--- config.mk ---
export PLATFORM = asap7
export DESIGN_NAME = sr_excitation_driver
export DESIGN_NICKNAME = d
export VERILOG_FILES = /design/src/rtl/sr_pkg.sv /design/src/rtl/sr_excite.sv /design/src/rtl/sr_excitation_driver.sv
export SDC_FILE = /design/constraint.sdc
export NUM_CORES = 1
export LEC_CHECK = 0
export BUFFER_PORTS_ARGS = -buffer_cell BUFx4_ASAP7_75t_R
export CAP_MARGIN = 20
export CELL_PAD_IN_SITES_DETAIL_PLACEMENT = 0
export CELL_PAD_IN_SITES_GLOBAL_PLACEMENT = 1
export CORE_ASPECT_RATIO = 2
export CORE_MARGIN = 0.5
export CORE_UTILIZATION = 41
export CORNER = TC
export DETAILED_ROUTE_END_ITERATION = 10
export PLACE_DENSITY = 0.79
export SLEW_MARGIN = 5
export SYNTH_ARGS = -nofsm -noshare
export SYNTH_HDL_FRONTEND = slang
export SYNTH_HIERARCHICAL = 1
export SYNTH_MINIMUM_KEEP_SIZE = 0
export SYNTH_SLANG_ARGS = --single-unit
--- constraint.sdc ---
# times in ps, capacitances in fF
create_clock -name clock -period 300 [get_ports clock]
set_input_delay 30 -clock clock [delete_from_list [all_inputs] [get_ports clock]]
set_output_delay 30 -clock clock [all_outputs]
set_load 2 [all_outputs]
--- src/rtl/sr_pkg.sv ---
// Shared types for the SR flip-flop excitation driver: sequencer states and
// per-bit {s,r} excitation codes.
package sr_pkg;

    typedef enum logic [1:0] {
        IDLE  = 2'd0,
        DRIVE = 2'd1,
        CHECK = 2'd2
    } state_t;

    localparam logic [1:0] SR_HOLD = 2'b00;
    localparam logic [1:0] SR_RST  = 2'b01;
    localparam logic [1:0] SR_SET  = 2'b10;
    localparam logic [1:0] SR_PROH = 2'b11;

    // Inverse of the SR characteristic table. Don't-cares resolve to hold.
    function automatic logic [1:0] sr_code(input logic cur, input logic tgt);
        logic [1:0] code;
        code = SR_HOLD;
        if (tgt && !cur)
            code = SR_SET;
        else if (!tgt && cur)
            code = SR_RST;
        // Defensive guard: the prohibited S=R=1 pair can never leave here.
        if (code == SR_PROH)
            code = SR_HOLD;
        return code;
    endfunction

endpackage

--- src/rtl/sr_excite.sv ---
// Combinational per-bit S/R excitation from the bank's current outputs and
// the requested target.
module sr_excite
    import sr_pkg::*;
#(
    parameter int WIDTH = 4
) (
    input  logic [WIDTH-1:0] cur,
    input  logic [WIDTH-1:0] tgt,
    output logic [WIDTH-1:0] s_n,
    output logic [WIDTH-1:0] r_n
);

    always_comb begin
        logic [1:0] code;
        code = SR_HOLD;
        s_n  = '0;
        r_n  = '0;
        for (int i = 0; i < WIDTH; i++) begin
            code   = sr_code(cur[i], tgt[i]);
            s_n[i] = code[1];
            r_n[i] = code[0];
        end
    end

endmodule

--- src/rtl/sr_excitation_driver.sv ---
// Sequencer that drives a bank of SR flip-flops to a requested vector:
// drive one cycle, read back, retry up to MAX_RETRY times on mismatch.
module sr_excitation_driver
    import sr_pkg::*;
#(
    parameter int WIDTH     = 4,
    parameter int MAX_RETRY = 3,
    parameter int CNT_W     = 2
) (
    input  logic             clock,
    input  logic             reset,
    input  logic             req_valid,
    output logic             req_ready,
    input  logic [WIDTH-1:0] req_target,
    input  logic [WIDTH-1:0] fb_y,
    output logic [WIDTH-1:0] s,
    output logic [WIDTH-1:0] r,
    output logic             busy,
    output logic             done,
    output logic             error,
    output logic [WIDTH-1:0] mismatch,
    output logic [CNT_W-1:0] retry_cnt
);

    // Handshake: a request transfers on a rising edge where req_valid and
    // req_ready are both high; req_ready is only high in IDLE, no queuing.

    localparam logic [CNT_W-1:0] MAX_CNT = CNT_W'(MAX_RETRY);

    state_t           state;
    logic [WIDTH-1:0] tgt_q;
    logic [WIDTH-1:0] ex_tgt;
    logic [WIDTH-1:0] s_n;
    logic [WIDTH-1:0] r_n;
    logic             accept;

    // On the accept edge tgt_q is not loaded yet, so excite from the request.
    assign ex_tgt = (state == IDLE) ? req_target : tgt_q;
    assign accept = req_valid && req_ready;

    sr_excite #(.WIDTH(WIDTH)) u_excite (
        .cur (fb_y),
        .tgt (ex_tgt),
        .s_n (s_n),
        .r_n (r_n)
    );

    always_ff @(posedge clock) begin
        if (!reset) begin
            state     <= IDLE;
            tgt_q     <= '0;
            s         <= '0;
            r         <= '0;
            req_ready <= 1'b0;
            busy      <= 1'b0;
            done      <= 1'b0;
            error     <= 1'b0;
            mismatch  <= '0;
            retry_cnt <= '0;
        end else begin
            done  <= 1'b0;
            error <= 1'b0;
            s     <= '0;
            r     <= '0;
            case (state)
                IDLE: begin
                    req_ready <= 1'b1;
                    busy      <= 1'b0;
                    if (accept) begin
                        tgt_q     <= req_target;
                        mismatch  <= '0;
                        retry_cnt <= '0;
                        s         <= s_n;
                        r         <= r_n;
                        req_ready <= 1'b0;
                        busy      <= 1'b1;
                        state     <= DRIVE;
                    end
                end
                DRIVE: begin
                    state <= CHECK;
                end
                CHECK: begin
                    if (fb_y == tgt_q) begin
                        done      <= 1'b1;
                        busy      <= 1'b0;
                        req_ready <= 1'b1;
                        state     <= IDLE;
                    end else if (retry_cnt < MAX_CNT) begin
                        retry_cnt <= retry_cnt + 1'b1;
                        s         <= s_n;
                        r         <= r_n;
                        state     <= DRIVE;
                    end else begin
                        mismatch  <= fb_y ^ tgt_q;
                        error     <= 1'b1;
                        busy      <= 1'b0;
                        req_ready <= 1'b1;
                        state     <= IDLE;
                    end
                end
                default: begin
                    req_ready <= 1'b0;
                    busy      <= 1'b0;
                    state     <= IDLE;
                end
            endcase
        end
    end

endmodule

=== Word level (Yosys, flattened, before mapping) ===
Cells that the tools add are included.

* Equality and inequality tests: 12
* Order comparisons: 1
* Muxes and demuxes: 43
* Reduce and logical (&&, ||, !) cells: 25
* Add/subtract/negate cells: 1
* Bitwise gates (word level): 4

{| class="wikitable"
|+ Operator list
! kind !! count
|-
| 4-bit 2-to-1 mux || 10
|-
| 2-bit 2-to-1 mux || 12
|-
| 4-bit one-hot mux with 2 select lines || 3
|-
| 1-bit 2-to-1 mux || 14
|-
| 2-bit == test, second input constant || 5
|-
| 1-bit logical AND || 9
|-
| 1-bit logical NOT || 8
|-
| 2-bit != test, second input constant || 4
|-
| 4-bit AND reduction || 2
|-
| 1-bit one-hot mux with 3 select lines || 2
|-
| 2-bit one-hot mux with 3 select lines || 1
|-
| 2-bit AND reduction || 3
|-
| 4-bit == test || 1
|-
| 2-bit one-hot mux with 2 select lines || 1
|-
| 4-bit bitwise XOR || 1
|-
| 3-bit != test, second input constant || 1
|-
| 1-bit NOT || 3
|-
| 3-bit OR reduction || 1
|-
| 2-bit by 1-bit adder with 2-bit output, second input constant || 1
|-
| 2-bit by 1-bit == test with 1-bit output, second input constant || 1
|-
| 2-bit logical NOT || 1
|-
| 2-bit < comparator, second input constant || 1
|-
| 2-bit nonzero test || 1
|}

* Word-level logic and storage cells: 96
* Input port bits: 11
* Flip-flop bits (word level): 24

=== Longest topological paths before layout ===
* Depth in word-level cells: 11
* Depth in mapped cells: 7
* Gate-level depth less buffers: 6

=== Hierarchy ===
The synthesis kept the hierarchy.

{| class="wikitable"
|+ Modules (own cells, without submodules)
! module !! sequential area each (um2) !! times used !! area each (um2) !! cells each
|-
| sr_excitation_driver || 6.998 || 1 || 14.536 || 110
|-
| sr_excite || 0.000 || 1 || 1.166 || 12
|}

=== Worst setup path before layout ===
OpenSTA, ideal clock, no wires.

* Kind: reg-to-reg
* Start: reg state[0]
* End: reg req_ready
* Library setup time: 18.7 ps
* Data required time: 281.3 ps
* Cell stages (with the launch flop): 6
* Path slack: 69.5 ps
* Period minus slack after synthesis: 230.5 ps
* Data arrival time: 211.8 ps
* Cells stage by stage: DFFHQNx1 NAND2x2 OR3x1 BUFx3 AND3x1 OA21x2

* Longest elaborated chain between the ends: 3
* Elaborated cells between the ends (all ways): 7

{| class="wikitable"
|+ Ends and longest elaborated chain
! item !! RTL line !! RTL
|-
| start, declared || sr_excitation_driver.sv:30 || <nowiki>state_t state;</nowiki>
|-
| start signal, assigned || sr_excitation_driver.sv:50 || <nowiki>state <= IDLE;</nowiki>
|-
| start signal, assigned || sr_excitation_driver.sv:77 || <nowiki>state <= DRIVE;</nowiki>
|-
| start signal, assigned || sr_excitation_driver.sv:81 || <nowiki>state <= CHECK;</nowiki>
|-
| 2-bit == test / 2-bit by 1-bit == test with 1-bit output (equally long branches) || sr_excitation_driver.sv:65 || <nowiki>case (state)</nowiki>
|-
| 3-bit != test (no source line) / 1-bit NOT (equally long branches) || - ||
|-
| 2-bit AND reduction (no source line) || - ||
|-
| end signal, assigned || sr_excitation_driver.sv:67 || <nowiki>req_ready <= 1'b1;</nowiki>
|-
| end signal, assigned || sr_excitation_driver.sv:75 || <nowiki>req_ready <= 1'b0;</nowiki>
|-
| end signal, assigned || sr_excitation_driver.sv:87 || <nowiki>req_ready <= 1'b1;</nowiki>
|-
| end, declared || sr_excitation_driver.sv:13 || <nowiki>output logic req_ready,</nowiki>
|}

Several ways; a longest one is shown, not always the timed one.
A chain may end at the register's enable or synchronous reset.

=== Worst setup path in the final report ===
* Start: reg state[1]
* End: reg tgt_q[3]

* Longest elaborated chain between the ends: 2

{| class="wikitable"
|+ Ends and longest elaborated chain
! item !! RTL line !! RTL
|-
| 2-bit logical NOT || sr_excitation_driver.sv:65 ||
|-
| 2-bit AND reduction (no source line) || - ||
|-
| end signal, assigned || sr_excitation_driver.sv:70 || <nowiki>tgt_q <= req_target;</nowiki>
|-
| end, declared || sr_excitation_driver.sv:31 || <nowiki>logic [WIDTH-1:0] tgt_q;</nowiki>
|}

Every way passes these cells.

==> summary.md <==
| Metric | Value |
|---|---|
| Status | `finished clean` |
| Final worst path period share | `between 80% and 90%` |
| Critical path required time | `approximately 340 ps` |
| Final Power | `0.000187 W` |
| First-pass GRT wire length | `roughly 380 um` |
| Synth area leaders | `DFFHQNx1 45%, AND3x1 8.4%, INVx1 5.8%` |
| Worst-path maximum fanout | `9` |
| CP cell instances | `NAND2x2 -> OR3x1 -> BUFx3 -> NAND2x1 -> OA211x2` |
| Setup crit end kind | `flop` |
| Syn Nets | `between 100 and 150` |
| Post-synthesis instance area | `15.7 um^2` |
| Post-CTS Setup Bufs | `0` |
| Worst path bufs/invs | `1` |
| Die Area | `52.4 um^2` |
| Most common cell after layout, fill and taps aside | `BUFx4` |
| WS Path Type | `flop to flop` |
| Site row count | `32` |
| Tmin final | `254 ps` |
| Core area | `37.3 um^2` |
| Syn-to-layout area delta | `30.4%` |
| Die Height | `9.75 um` |
| Post-synthesis sequential area ratio | `44.6%` |
| Gpl congestion | `0.488` |
| Synth area leader | `DFFHQNx1` |
| Clock Sinks | `24` |
| Slew margin rel. | `78.0%` |
| Routed Antenna Nets | `0` |
| Starting Density | `a little over two fifths` |
| CP delay by family, top | `simple AND/OR/NAND/NOR gates` |
| CTS tree | `built` |
| Worst VDD drop | `2.91 mV` |
| Ant. Diodes | `0` |
| Maximum buffer depth of the clock tree | `2` |
| GRT Util Overall | `around 5.7%` |
| DPL Wire Length | `191 um` |
| Least-Margin Pin Slew | `70.5 ps` |
| Setup-failing EPs final | `0` |
| Clock Skew | `6.00 ps` |
| Root Driver | `BUFx2` |
| Avg Cell Area, Syn | `between 0.1 and 0.15 um^2` |
| Worst endpoint data arrival time | `291 ps` |
| FF-to-FF path depth | `5` |
| Slowest library cell on the worst path | `DFFHQNx1` |
| CTS Hold Bufs | `0` |
| Fill cell count | `between 150 and 200` |
| Reg2reg end | `tgt_q[3]$_SDFFE_PN0P_` |
| CTS clk-pin slew, worst paths | `41 ps` |
| Drt total wl | `between 200 and 250 um` |
| Register bit total from synthesis | `24` |
| Routed length per instance | `approximately 1.1 um` |
| First DRT Iteration DRCs | `8` |
| Commonest non-fill, non-tap cells in the layout | `28 x BUFx4, 24 x DFFHQNx1, 21 x INVx1, 15 x AND3x1, 10 x NAND2x1` |
| Nets@finish | `about 160` |
| Flop-to-flop setup slack | `roughly 46 ps` |
| TritonRoute pass-1 iters | `2` |
| Via-to-Cell Ratio | `4.88` |
| Leak | `around 19 nW` |
| Share of layout cells above drive strength 1 | `around 40%` |
| Port bufs | `28` |
| Max Clock Freq | `3940 MHz` |
| Count of pins over their slew limit | `0` |
| Synthesized instance count | `roughly 120` |
| Worst Setup EP | `tgt_q[3]$_SDFFE_PN0P_` |
| Top-area cell type share of the netlist area | `44.6%` |
| Max_cap viols | `0` |
| Yosys warnings | `33` |
| # resized after CTS | `0` |
| Hold WC Path Type | `input pin to flop` |
| RSZ-0062 raised after global routing | `no` |
| Total CTS buffers | `3` |
| Number of cells on the critical path | `5` |
| Clk Latency, worst-skew pair | `roughly 50 ps` |
| CP Launch Type | `flop` |
| Die W | `5.38 um` |
| Largest stage delay, worst path | `between 80 and 90 ps` |
| Worst reg2reg startpoint | `state[1]$_SDFFE_PN0P_` |
| Grt ovf | `0` |
| PD cells | `between 9000 and 10000 mW/mm^2` |
| Vias in the first global route | `991` |
| First element of the critical path | `state[1]$_SDFFE_PN0P_` |
| Yosys cell types | `23` |
| Via count | `1049` |
| Hold Vio Cnt, Final | `0` |
| IO Pins | `29` |
| Setup TNS | `0 ps` |
| Pin count of the biggest net entering global routing | `24` |
| DRC | `0` |
| H-tree Lvls | `1` |
## power breakdown
group / leakage (nW) / internal (W) / switching [W]
registers: 5.30 / 0.0000991 / 0.00000338
logic: 12.9 / 0.0000209 / 0.0000191
clock network: 0.341 / 0.0000164 / 0.0000278
total: 18.6 / 0.000136 / 0.0000502
## logic make-up after synthesis
| family | Yosys count | synth area share (%) |
|---|---|---|
| and+or+nand+nor | 46 | 28.2 |
| buffers and inverters | 29 | 9.75 |
| AOI/OAI and AO/OA | 19 | 13.4 |
| xor gates and xnor gates | 4 | 4.09 |
| DFF | 24 | 44.6 |
## sequential cells by signal, indices dropped and copies added (netlist names)
signal and count:
mismatch 4, tgt_q 4, r 4, retry_cnt 2, error 1, done 1, busy 1, s 4
req_ready 1, state 2
## cell type report
class / instances / area [um^2] / share of cell area [%]
clock buffers: 4 / 0.335 / 1.64
inverters: 25 / 1.15 / 5.63
well taps: 64 / 1.87 / 9.12
repair buffers: 29 / 2.95 / 14.4
flip-flops and latches: 24 / 7.00 / 34.2
multi-input cells: 69 / 7.17 / 35.0
## worst reg2reg max path: stages (launching register included)
cell and delay (ps):
DFFHQNx1 87, NAND2x2 29, OR3x1 50, BUFx3 34
NAND2x1 13, OA211x2 28
## metrics by stage
stage	hold slack (ps)	instances	instance area (um^2)	utilization [%]	setup slack, ps
finish	8.52	215	20.5	54.8	45.9
global route	5.64	215	20.5	54.8	39.2
CTS	7.53	215	20.5	54.8	48.5
detailed placement	63.8	211	20.1	53.9	53.4
global placement	63.6	211	20.1	53.9	54.8
floorplan	41.0	122	15.7	-	69.5
## worst min path at each step
stage                                  start                  endpoint  slack [ps]  depth (start not counted)
global placement    mismatch[0]$_SDFFE_PN0P_  mismatch[0]$_SDFFE_PN0P_          64                          2
finish                               fb_y[1]           s[1]$_SDFF_PN0_           9                          3
CTS                                  fb_y[2]           s[2]$_SDFF_PN0_           8                          3
global route                         fb_y[2]           s[2]$_SDFF_PN0_           6                          3
floorplan                            fb_y[1]           s[1]$_SDFF_PN0_          41                          2
detailed placement  mismatch[0]$_SDFFE_PN0P_  mismatch[0]$_SDFFE_PN0P_          64                          2
## metal layers
metal	GRT usage (%)	vias to the layer above	routed length [um]
M7	0	-	0
M6	0	0	0
M5	2.77	0	8
M4	1.60	13	17
M3	12.5	54	121
M2	10.7	520	80
M1	-	462	-
## synth_stat cells, drive strengths merged
master / instances
AND4: 4
DFFHQN: 24
OA211: 6
OA21: 5
XNOR2: 4
NAND2: 11
INV: 25
NOR2: 6
AND2: 5
AO32: 4
AO33: 1
OR4: 2
AO21: 3
AND3: 15
BUF: 4
OR3: 2
AND5: 1
Note: power is estimated with default switching activity, not from simulation.
